--- config.mk ---
export PLATFORM = ihp-sg13g2
export DESIGN_NAME = load_dispatch
export DESIGN_NICKNAME = d
export VERILOG_FILES = /design/src/rtl/load_dispatch.sv
export SDC_FILE = /design/constraint.sdc
export NUM_CORES = 1
export LEC_CHECK = 0
export CORE_MARGIN = 22
export CORE_UTILIZATION = 40
export CTS_BUF_LIST = sg13g2_buf_4 sg13g2_buf_8
export DETAILED_ROUTE_END_ITERATION = 12
export DONT_BUFFER_PORTS = 1
export GPL_ROUTABILITY_DRIVEN = 0
export PLACE_DENSITY = 0.63
export RECOVER_POWER = 100
export REMOVE_ABC_BUFFERS = 1
export SLEW_MARGIN = 30
export SYNTH_ARGS = -nofsm -noshare
export SYNTH_HDL_FRONTEND = slang
export SYNTH_SLANG_ARGS = --single-unit
--- constraint.sdc ---
create_clock -name clock -period 3.3 [get_ports clock]
set_clock_uncertainty 0.05 [all_clocks]
set_input_delay 0.66 -clock clock [delete_from_list [all_inputs] [get_ports clock]]
set_output_delay 0.66 -clock clock [all_outputs]
set_load 0.05 [all_outputs]
--- src/rtl/load_dispatch.sv ---
// Sequential load-queue dispatcher: decodes one load instruction at a time, waits
// for a dependency token if requested, issues one DMA request and emits a push token.
module load_dispatch #(
    parameter int          INST_W    = 128,
    parameter int          XSIZE_LSB = 80,
    parameter int          XSIZE_W   = 16,
    parameter logic [2:0]  INPUT_ID  = 3'd2,
    parameter logic [2:0]  WEIGHT_ID = 3'd1,
    parameter int          TOKEN_W   = 4
) (
    input  logic               clock,
    input  logic               reset,
    input  logic               io_inst_valid,
    output logic               io_inst_ready,
    input  logic [INST_W-1:0]  io_inst_bits,
    input  logic               io_pop_in,
    output logic               io_push_out,
    output logic               io_dma_valid,
    input  logic               io_dma_ready,
    output logic [1:0]         io_dma_sel,
    output logic [INST_W-1:0]  io_dma_inst,
    input  logic               io_dma_done,
    output logic               io_busy,
    output logic               io_err,
    output logic [TOKEN_W-1:0] io_tokens
);

    typedef enum logic [2:0] {
        IDLE,
        WAIT_TOK,
        ISSUE,
        WAIT_DONE,
        FIN
    } state_t;

    localparam logic [TOKEN_W-1:0] TOKEN_ONE = TOKEN_W'(1);
    localparam logic [TOKEN_W-1:0] TOKEN_MAX = '1;

    state_t             state;
    state_t             nextState;
    logic [INST_W-1:0]  instReg;
    logic               errReg;
    logic [TOKEN_W-1:0] tokenCount;

    logic       isLoad;
    logic [2:0] memId;
    logic       popNext;
    logic       pushNext;
    logic       xsizeZero;
    logic       isInput;
    logic       isWeight;
    logic       isSync;
    logic       isLegal;
    logic       haveToken;
    logic       consume;
    logic       setErr;

    // Decode always looks at the latched word, so the fetch side may change freely.
    assign isLoad    = (instReg[2:0] == 3'd0);
    assign memId     = instReg[9:7];
    assign popNext   = instReg[4];
    assign pushNext  = instReg[6];
    assign xsizeZero = (instReg[XSIZE_LSB +: XSIZE_W] == '0);

    assign isInput   = isLoad && (memId == INPUT_ID)  && !xsizeZero;
    assign isWeight  = isLoad && (memId == WEIGHT_ID) && !xsizeZero;
    assign isSync    = isLoad && ((memId == INPUT_ID) || (memId == WEIGHT_ID)) && xsizeZero;
    assign isLegal   = isInput || isWeight || isSync;

    // Only a token already in the counter can be consumed; a pop arriving this
    // cycle is seen on the next evaluation.
    assign haveToken = (tokenCount != '0);
    assign consume   = (state == WAIT_TOK) && isLegal && popNext && haveToken;

    // NOTE: every combinational output gets a default first so no latch is inferred.
    always_comb begin
        nextState = state;
        setErr    = 1'b0;
        unique case (state)
            IDLE: begin
                if (io_inst_valid) nextState = WAIT_TOK;
            end
            WAIT_TOK: begin
                if (!isLegal) begin
                    setErr    = 1'b1;
                    nextState = IDLE;
                end else if (!popNext || haveToken) begin
                    nextState = isSync ? FIN : ISSUE;
                end
            end
            ISSUE: begin
                if (io_dma_ready) nextState = WAIT_DONE;
            end
            WAIT_DONE: begin
                if (io_dma_done) nextState = FIN;
            end
            FIN: begin
                nextState = IDLE;
            end
            default: begin
                nextState = IDLE;
            end
        endcase
    end

    // NOTE: sequential state uses non-blocking assignments so all registers update together.
    always_ff @(posedge clock) begin
        if (!reset) begin
            state   <= IDLE;
            instReg <= '0;
            errReg  <= 1'b0;
        end else begin
            state <= nextState;
            if ((state == IDLE) && io_inst_valid) instReg <= io_inst_bits;
            if (setErr) errReg <= 1'b1;
        end
    end

    // Simultaneous pop and consume cancel; a pop at the maximum is dropped.
    always_ff @(posedge clock) begin
        if (!reset) begin
            tokenCount <= '0;
        end else begin
            unique case ({io_pop_in, consume})
                2'b10:   if (tokenCount != TOKEN_MAX) tokenCount <= tokenCount + TOKEN_ONE;
                2'b01:   tokenCount <= tokenCount - TOKEN_ONE;
                default: tokenCount <= tokenCount;
            endcase
        end
    end

    assign io_inst_ready = (state == IDLE);
    assign io_busy       = (state != IDLE);
    assign io_dma_valid  = (state == ISSUE);
    assign io_dma_sel    = (state == ISSUE) ? {isWeight, isInput} : 2'b00;
    assign io_dma_inst   = instReg;
    assign io_push_out   = (state == FIN) && pushNext;
    assign io_err        = errReg;
    assign io_tokens     = tokenCount;

endmodule

==> metrics.md, run 1 <==
| Metric | Value |
|---|---|
| Status | finished, violations left |
| Failing checks | max-fanout violations |
| Switching share of power | 23.6% |
| HP Start | io_dma_inst[4] |
| Top-count cell post-synth | dfrbpq_1 |
| Global-route wire length before repair | 35.5 mm |
| R2R Path Start | state[0] |
| Design Power | 5200 uW |
| Syn. warnings | 1 |
| Max-fanout violation count | 1 |
| I/O pin count | 273 |
| All-layer global routing usage | 7.33% |
| Vias in the first global route | 4250 |
| R2r setup slk | 1040 ps |
| Length of routed Metal3 wiring | 11.4 mm |
| CTS tree | done |
| Worst R2R End | io_dma_inst[116] |
| Hold-fix buffers at CTS | 0 |
| Post-DP HPWL | 19.8 mm |
| Final Worst Setup Slack | 746 ps |
| CTS Buf Count | 49 |
| Initial drt markers | 180 |
| Ranking of synthesized cells by area | dfrbpq_1, mux2_1, and2_1 |
| Final Hold Fails | 0 |
| Vias per inst | 5.61 |
| Worst hold path type | reg -> reg |
| F_max | 392 MHz |
| Initial antenna violation count | 0 |
| Sequential-to-total area share from yosys stat | 58.9% |
| WHS | 342 ps |
| Power per cell area | 390 mW/mm2 |
| Largest net degree at the start of global routing | 134 |
| Root Driver | buf_8 |
| Total wire length | 24.6 mm |
| Worst-Skew Late Latency | 300 ps |
| Area Growth Syn to Fin | 17.8% |
| Core Rows | 44 |
| Final setup violation count | 0 |
| Routed via count | 3899 |
| Max FO, Critical Path | 8 |
| P_sw | 1230 uW |
| # Taps | 0 |
| Wire per inst | 35.3 um |
| Port buffer count | 0 |
| Post-Syn Area | 0.0113 mm2 |
| WL Metal2 | 12.8 mm |
| Synth cell types | 29 |
| Clock slew at reported path FFs | 30 ps |
| 1st-pass router iterations | 4 |
| CTS Sinks | 136 |
| Die H | 212 um |
| Post-synth top cells | dfrbpq_1, and2_1, mux2_1, buf_2, buf_1 |
| Flops & latches, synth | 136 |
| Share of cells above drive strength 1 | 7.34% |
| GRT overflow | 0 |
| Reg power frac | 56.6% |
| Primary FF master, synth | dfrbpq_1 |
| H-tree Lvls | 5 |
| CP startpoint kind | register |
| Syn Area/Cell | 22.0 um2 |
| Antenna diodes | 0 |
| Critical path class | reg -> out |
| Max-Cap Viols | 0 |
| Final slew viol count | 0 |
| NumNets Final | 823 |
| Period utilization | 77.4% |
| Worst reg2reg path depth | 9 |
| Largest area contributor in the netlist | dfrbpq_1 |
| Min cycle time layout | 2550 ps |
| CORE AREA | 0.0279 mm2 |
| Gate Count Post-Synth | 515 |
| RSZ-0062 raised after global routing | false |
| Worst hold stages | 2 |
| Pre-CTS setup slack | 1080 ps |
| CP Data Required Time | 2590 ps |
| Crit path capture type | output pin |
| Static leakage | 0.988 uW |
| Worst vdd ir | 2.34 mV |
| Bufs on Longest Clock Path | 3 |
| WHS Endpoint | io_dma_inst[4] |
| Starting density of the core | 40.5% |
| Post-CTS Setup Bufs | 0 |
| Slew headroom | 71.4% |
| Worst slew pin tran | 717 ps |
| Die Footprint | 0.0450 mm2 |
| Yosys top cell area share | 58.9% |
| Final Util | 47.7% |
| Cell-internal power | 3970 uW |
| Clock Power Share | 31.2% |
| Die width | 212 um |
| Metal4 wire length | 320 um |
| Post-CTS sizing | 0 |
| Drc violations | 0 |
| Comb power frac | 12.2% |
| Antenna viol nets, final | 0 |
| Worst EP arrival | 1840 ps |
-- metrics by stage --
stage	setup TNS (ps)	cell area, um2	instances
after CTS	0	13400	695
after detailed placement	0	12200	638
after global placement	0	12200	638
final	0	13300	695
after floorplan	-152370	12000	614
after global routing	0	13300	695
-- flip-flops by register name, indices dropped and copies added (netlist names) --
register	cells
io_dma_inst	128
io_err	1
io_tokens	4
state	3
-- per-layer routing --
layer / part of all wire (%) / track usage (%) / up-vias
Metal3: 47 / 12.1 / 48
Metal4: 1.3 / 0.159 / 2
Metal1: - / - / 2077
Metal2: 52 / 17.7 / 1772
Metal5: 0.045 / 0 / -
-- how the worst max path moves through the flow --
stage / start / endpoint / slack, ps / cells past startpoint
after floorplan: state[0] / io_dma_inst[0] / -1280 / 4
after global placement: state[0] / io_dma_sel[1] / 1140 / 6
after detailed placement: state[0] / io_dma_sel[0] / 1080 / 6
after CTS: state[0] / io_dma_sel[0] / 750 / 6
after global routing: state[0] / io_dma_sel[1] / 620 / 6
final: state[0] / io_dma_sel[0] / 750 / 6
-- worst max-delay path: stages (launching register included) --
cell and delay (ps):
dfrbpq_1 240, nor2_1 170, inv_1 80, nor2_1 60, buf_1 240, nand3_1 180, nor3_1 580
-- layout make-up --
type	instances	area, um2
repair buffers	24	174
clock inverters	8	43.5
fillers	1595	14600
multi-input cells	332	4260
inverters	10	54.4
clock buffers	49	1160
flip-flops and latches	136	6660
tie cells	136	987
-- logic make-up after synthesis --
family,Yosys count,share of synthesized area [%]
flip-flops,136,58.9
buffers and inverters,46,3.46
multiplexers,130,20.9
AND/OR/NAND/NOR,180,14.8
XOR/XNOR,1,0.128
AO/OA/AOI/OAI,21,1.84
other,1,0.0641
-- cells in the final DEF (no fill, tap or decap), types with 3 or more instances in the layout --
cell type	Yosys	layout
a21oi_1	10	10
a22oi_1	3	3
and2_1	134	134
and3_1	3	3
buf_1	14	24
buf_8	1	49
dfrbpq_1	136	136
inv_1	10	18
mux2_1	129	129
nand2_1	5	5
nand2b_1	4	4
nand3_1	4	4
nand4_1	7	7
nor2_1	5	5
nor3_1	7	7
nor4_1	5	5
o21ai_1	5	5
tiehi	1	136
-- power groups by stage --
| stage | combinational (uW) | clock (uW) | sequential [uW] |
|---|---|---|---|
| 6_report | 636 | 1620 | 2940 |
| 5_1_grt | 696 | 1740 | 2970 |
| 4_1_cts | 646 | 1650 | 2950 |
| 3_5_place_dp | 642 | 0 | 2970 |
| 3_3_place_gp | 627 | 0 | 2960 |
| 2_1_floorplan | 794 | 0 | 2900 |
Note: power is estimated with default switching activity, not from simulation.
==> run 2: changes to the inputs <==
Settings changed: ABC_AREA set to 1, PLACE_DENSITY 0.63 to 0.65.
Clock period 3.3 ns to 2.1 ns, I/O delays scaled along.
==> run 2 against run 1 <==
Effect of this change:
- the run still ends with max-fanout violations unresolved
- hold slack worse by 170 ps
- via count grew 18%
- register-to-register slack lost 540 ps
- clock power grew 57%
- worst setup slack lost 550 ps
- final area is 2.8% lower
- synthesized cell count increased by 26%
- combinational power grew 26%
- routed wire length down 0.25%
- flip-flop and latch count unchanged
- critical endpoint is now io_dma_sel[1]
- largest cell class unchanged
==> metrics.md, run 2 <==
| Metric | Value |
|---|---|
| Post-DP HPWL | 19.7 mm |
| Fin cells | 849 |
| CTS tree | done |
| # Taps | 0 |
| Gate Count Post-Synth | 649 |
| Drc violations | 0 |
| Share of cells above drive strength 1 | 7.42% |
| CTS Sinks | 136 |
| Min cycle time layout | 1900 ps |
| Primary FF master, synth | dfrbpq_1 |
| CORE AREA | 0.0268 mm2 |
| H-tree Lvls | 5 |
| Synth cell types | 23 |
| Commonest non-fill, non-tap cell in the layout | inv_1 |
| Hold-fix buffers at CTS | 0 |
| Worst vdd ir | 4.56 mV |
| Worst hold path type | in -> reg |
| Worst reg2reg path depth | 10 |
| Compound-Gate Fraction of Synth Area | 22.5% |
| Max-Cap Viols | 0 |
| Largest area contributor in the netlist | dfrbpq_1 |
| Area Growth Syn to Fin | 18.5% |
| Multiplexer share of the synthesized area | 0% |
| Worst-Skew Late Latency | 300 ps |
| Worst EP arrival | 1430 ps |
| Die H | 209 um |
| CTS Buf Count | 49 |
| Slew headroom | 87.4% |
| Max-fanout violation count | 1 |
| Global-route wire length before repair | 35.6 mm |
| Final Worst Setup Slack | 201 ps |
| Static leakage | 0.924 uW |
| Vias in the first global route | 4645 |
| Placed cell area | 0.0118 mm2 |
| Die width | 209 um |
| RSZ-0062 raised after global routing | false |
| Commonest non-fill, non-tap cells in the layout | inv_1, dfrbpq_1, tiehi |
| Max FO, Critical Path | 3 |
| All-layer global routing usage | 7.42% |
| Port buffer count | 0 |
| Ranking of synthesized cells by area | dfrbpq_1, o21ai_1, a21oi_1 |
| Main combinational cell family by area after synthesis | compound AO/OA/AOI/OAI gates |
| Metal4 usage | 0% |
| XOR/XNOR share of the synthesized area | 0% |
| Clock slew at reported path FFs | 20 ps |
| Crit path capture type | output pin |
| Total wire length | 24.5 mm |
| CP startpoint kind | register |
| Largest register FFs | 128 |
| Initial antenna violation count | 0 |
| Final Hold Fails | 0 |
| Final setup violation count | 0 |
| Power per cell area | 664 mW/mm2 |
| R2r setup slk | 500 ps |
| GR Layer Usage Metal3 | 12.7% |
| Yosys top cell area share | 60.9% |
| Grt Metal2 use | 17.4% |
| Starting density of the core | 40.8% |
| Post-route cell area | 0.0130 mm2 |
| Root Driver | buf_8 |
| Post-synthesis simple-gate area fraction | 4.84% |
| Sequential-to-total area share from yosys stat | 60.9% |
| Initial drt markers | 174 |
| Syn Area/Cell | 16.9 um2 |
| Period utilization | 90.4% |
| WHS | 170 ps |
| Core Rows | 43 |
| Final slew viol count | 0 |
| Status | finished, violations left |
| Largest net degree at the start of global routing | 136 |
| Syn. warnings | 1 |
| Post-synth top cells | inv_1, dfrbpq_1, o21ai_1, a21oi_1, buf_4 |
| F_max | 527 MHz |
| Pre-CTS setup slack | 410 ps |
| Busiest grt layer | Metal2 |
| Die Footprint | 0.0438 mm2 |
| Bufs on Longest Clock Path | 3 |
| Antenna diodes | 0 |
| Vias per inst | 5.42 |
| Wire per inst | 28.9 um |
| Worst hold stages | 2 |
| Flops & latches, synth | 136 |
| Worst slew pin tran | 316 ps |
| 1st-pass router iterations | 4 |
| Antenna viol nets, final | 0 |
| I/O pin count | 273 |
| GRT overflow | 0 |
| Failing checks | max-fanout violations |
| Critical path class | reg -> out |
| Placed cell count | 791 |
| NumNets Final | 977 |
| Top-count cell post-synth | inv_1 |
| Post-Syn Area | 0.0109 mm2 |
| Routed via count | 4598 |
| CP Data Required Time | 1630 ps |
[run 2: cell types whose count changed after synthesis, sizes merged, moves of 2 or more]
cell,before,now
a21o,2,0
a21oi,10,135
a22oi,3,0
and2,134,0
and3,3,1
buf,36,44
inv,10,142
mux2,130,0
nand2,5,20
nand4,7,1
nor2,5,11
nor4,6,4
o21ai,5,135
[run 2: logic make-up (layout without fill, tap and decap cells)]
| logic type | count (synthesis) | after routing |
|---|---|---|
| flip-flops | 136 | 136 |
| other | 1 | 136 |
| AO/OA/AOI/OAI | 270 | 270 |
| buffers and inverters | 186 | 251 |
| AND/OR/NAND/NOR | 56 | 56 |
[run 2: repair_timing]
item,in CTS,in global routing
gates resized for setup,0,0
endpoints found under the setup margin,0,2
setup buffers,0,1
hold endpoints to repair,0,0
[run 2: layer usage]
layer / up-vias / routed length, um
Metal1: 2472 / -
Metal3: 56 / 11600
Metal2: 2070 / 12600
Metal4: 0 / 343
Metal5: - / 0
[run 2: final timing paths]
kind                     end       startpoint
max reg2reg     io_tokens[2]   io_dma_inst[2]
max            io_dma_sel[1]  io_dma_inst[88]
min          io_dma_inst[50]            reset
min reg2reg         state[1]         state[1]
[run 2: through the flow]
step	power [uW]	TNS, ps	util (%)
2_1_floorplan	5840	-387130	-
3_3_place_gp	6090	0	44.0
3_5_place_dp	6120	0	44.0
4_1_cts	8690	0	48.5
5_1_grt	8960	0	48.3
6_report	8600	0	48.3
[run 2: worst max-delay path, cell delays in order, from the launching register on]
cell	delay (ps)
dfrbpq_1	310
nor4_1	250
nand4_1	250
nand2_1	90
nor3_1	50
buf_1	180
[run 2: cell type report]
type / instances / area [um2]
repair buffers: 52 / 377
flip-flops and latches: 136 / 6660
fillers: 1593 / 13900
multi-input cells: 326 / 2960
clock inverters: 8 / 43.5
inverters: 142 / 780
clock buffers: 49 / 1160
tie cells: 136 / 987
[run 2: power breakdown]
group | switching, uW | total (uW) | internal (uW)
Combinational | 535 | 801 | 266
Clock | 839 | 2550 | 1710
Sequential | 1060 | 5250 | 4180
==> run 3: changes to the inputs <==
Settings changed: ABC_AREA 1 to unset, CORE_ASPECT_RATIO set to 1.1.
==> run 3 against run 2 <==
Effect of this change:
- the flow still finishes with violations (max-fanout violations)
- final cell count down 16%
- via count down 14%
- count of clock-buffer cells in the layout unchanged
- critical path depth up 1
- critical endpoint is now io_dma_sel[0]
- sequential share of layout area down 2.0 points
- fmax down 3.0%
- die area up 2.8%
==> metrics.md, run 3 (synthesis results as in run 1) <==
| Metric | Value |
|---|---|
| Wire per inst | 34.3 um |
| 1st-pass router iterations | 4 |
| Die width | 204 um |
| Final slew viol count | 0 |
| Post-DP HPWL | 19.4 mm |
| Max-fanout violation count | 1 |
| RSZ-0062 raised after global routing | false |
| NumNets Final | 844 |
| Final setup violation count | 0 |
| Final Hold Fails | 0 |
| Worst hold path type | in -> reg |
| Critical path class | reg -> out |
| Die H | 220 um |
| Bufs on Longest Clock Path | 3 |
| I/O pin count | 273 |
| Starting density of the core | 40.7% |
| Worst-Skew Late Latency | 300 ps |
| Fillers | 1560 |
| Clock slew at reported path FFs | 30 ps |
| H-tree Lvls | 5 |
| WP buf/inv | 2 |
| Min cycle time layout | 1960 ps |
| Reg area | 0.00666 mm2 |
| # Taps | 0 |
| Worst EP arrival | 1490 ps |
| CORE AREA | 0.0278 mm2 |
| Area Growth Syn to Fin | 19.2% |
| Power per cell area | 609 mW/mm2 |
| Static leakage | 0.976 uW |
| CP Data Required Time | 1630 ps |
| Root Driver | buf_8 |
| Post-route cell area | 0.0135 mm2 |
| Global-route wire length before repair | 35.4 mm |
| Period utilization | 93.2% |
| Slew headroom | 85.5% |
| Vias in the first global route | 4281 |
| Initial antenna violation count | 0 |
| Crit-path most repeated cell | buf_1 |
| Largest net degree at the start of global routing | 134 |
| Failing checks | max-fanout violations |
| CTS tree | done |
| Status | finished, violations left |
| GRT overflow | 0 |
| Length of routed Metal3 wiring | 11.0 mm |
| Antenna viol nets, final | 0 |
| WHS | 161 ps |
| Commonest non-fill, non-tap cells in the layout | dfrbpq_1, tiehi, and2_1 |
| Antenna diodes | 0 |
| CTS Buf Count | 49 |
| Total wire length | 24.6 mm |
| Crit path max-delay family | simple AND/OR/NAND/NOR gates |
| Post-CTS sizing | 0 |
| CTS Sinks | 136 |
| CP cell instances | nor4_1, nand4_1, buf_1, nand3_1, nor3_1, buf_1 |
| Area taken by multi-input logic gates | 0.00426 mm2 |
| Port buffer count | 0 |
| Drc violations | 0 |
| Max FO, Critical Path | 3 |
| Worst slew pin tran | 364 ps |
| Crit-path slowest cell | dfrbpq_1 |
| WL Metal2 | 13.2 mm |
| Vias per inst | 5.54 |
| F_max | 511 MHz |
| Largest register FFs | 128 |
| Die Footprint | 0.0451 mm2 |
| Placed cell area | 0.0123 mm2 |
| Worst vdd ir | 4.91 mV |
| Metal4 wire length | 317 um |
| Core Rows | 46 |
| Initial drt markers | 174 |
| Crit path capture type | output pin |
| All-layer global routing usage | 7.23% |
| CP startpoint kind | register |
| Share of cells above drive strength 1 | 7.12% |
| Routed via count | 3966 |
| Max incr delay on CP | 350 ps |
| Max-Cap Viols | 0 |
[run 3: changes by cell type in the layout (fill, tap and decap cells not counted), sizes merged, moves of 7 or more]
cell   before  now
nand2      20    5
inv       150   18
and2        0  134
mux2        0  130
buf       101   94
o21ai     135    5
a21oi     135   10
[run 3: routing by layer]
metal / global-route usage [%] / share of wire, % / vias up
Metal3: 11.7 / 45 / 52
Metal1: - / - / 2121
Metal4: 0 / 1.3 / 0
Metal2: 18.0 / 54 / 1793
Metal5: 0 / 0 / -
[run 3: path summary, 6_finish.rpt]
| check | start | to | slack, ps | depth (start not counted) |
|---|---|---|---|---|
| setup / recovery | io_dma_inst[86] | io_dma_sel[0] | 140 | 6 |
| setup reg to reg | state[0] | io_dma_inst[68] | 230 | 7 |
| hold reg to reg | state[1] | state[1] | 380 | 2 |
| hold / removal | reset | io_dma_inst[109] | 160 | 1 |
[run 3: cell type report]
| type | count | share of cell area (%) |
|---|---|---|
| Clock buffer | 49 | 8.57 |
| Clock inverter | 8 | 0.323 |
| Inverter | 10 | 0.404 |
| Multi-Input combinational cell | 332 | 31.6 |
| Sequential cell | 136 | 49.4 |
| Tie cell | 136 | 7.32 |
| Timing Repair Buffer | 45 | 2.42 |
[run 3: repair_timing]
item                       4_1_cts  5_1_grt
setup endpoints to repair        0        2
hold endpoints to repair         0        0
setup buffers                    0        4
hold buffers                     0        0
[run 3: per-stage QoR]
stage          util [%]  total power [uW]  std cells  setup slack (ps)  setup TNS, ps
2_1_floorplan         -              5810        614             -2480        -305970
3_3_place_gp       44.3              5680        655               361              0
3_5_place_dp       44.3              5700        655               355              0
4_1_cts            48.6              8290        712              58.3              0
5_1_grt            48.5              8520        716              39.2              0
6_report           48.5              8210        716               142              0
[run 3: report_power, final]
part	internal (uW)	total, uW	switching (uW)
sequential	3940	4570	633
combinational	607	1080	474
clock	1710	2560	846
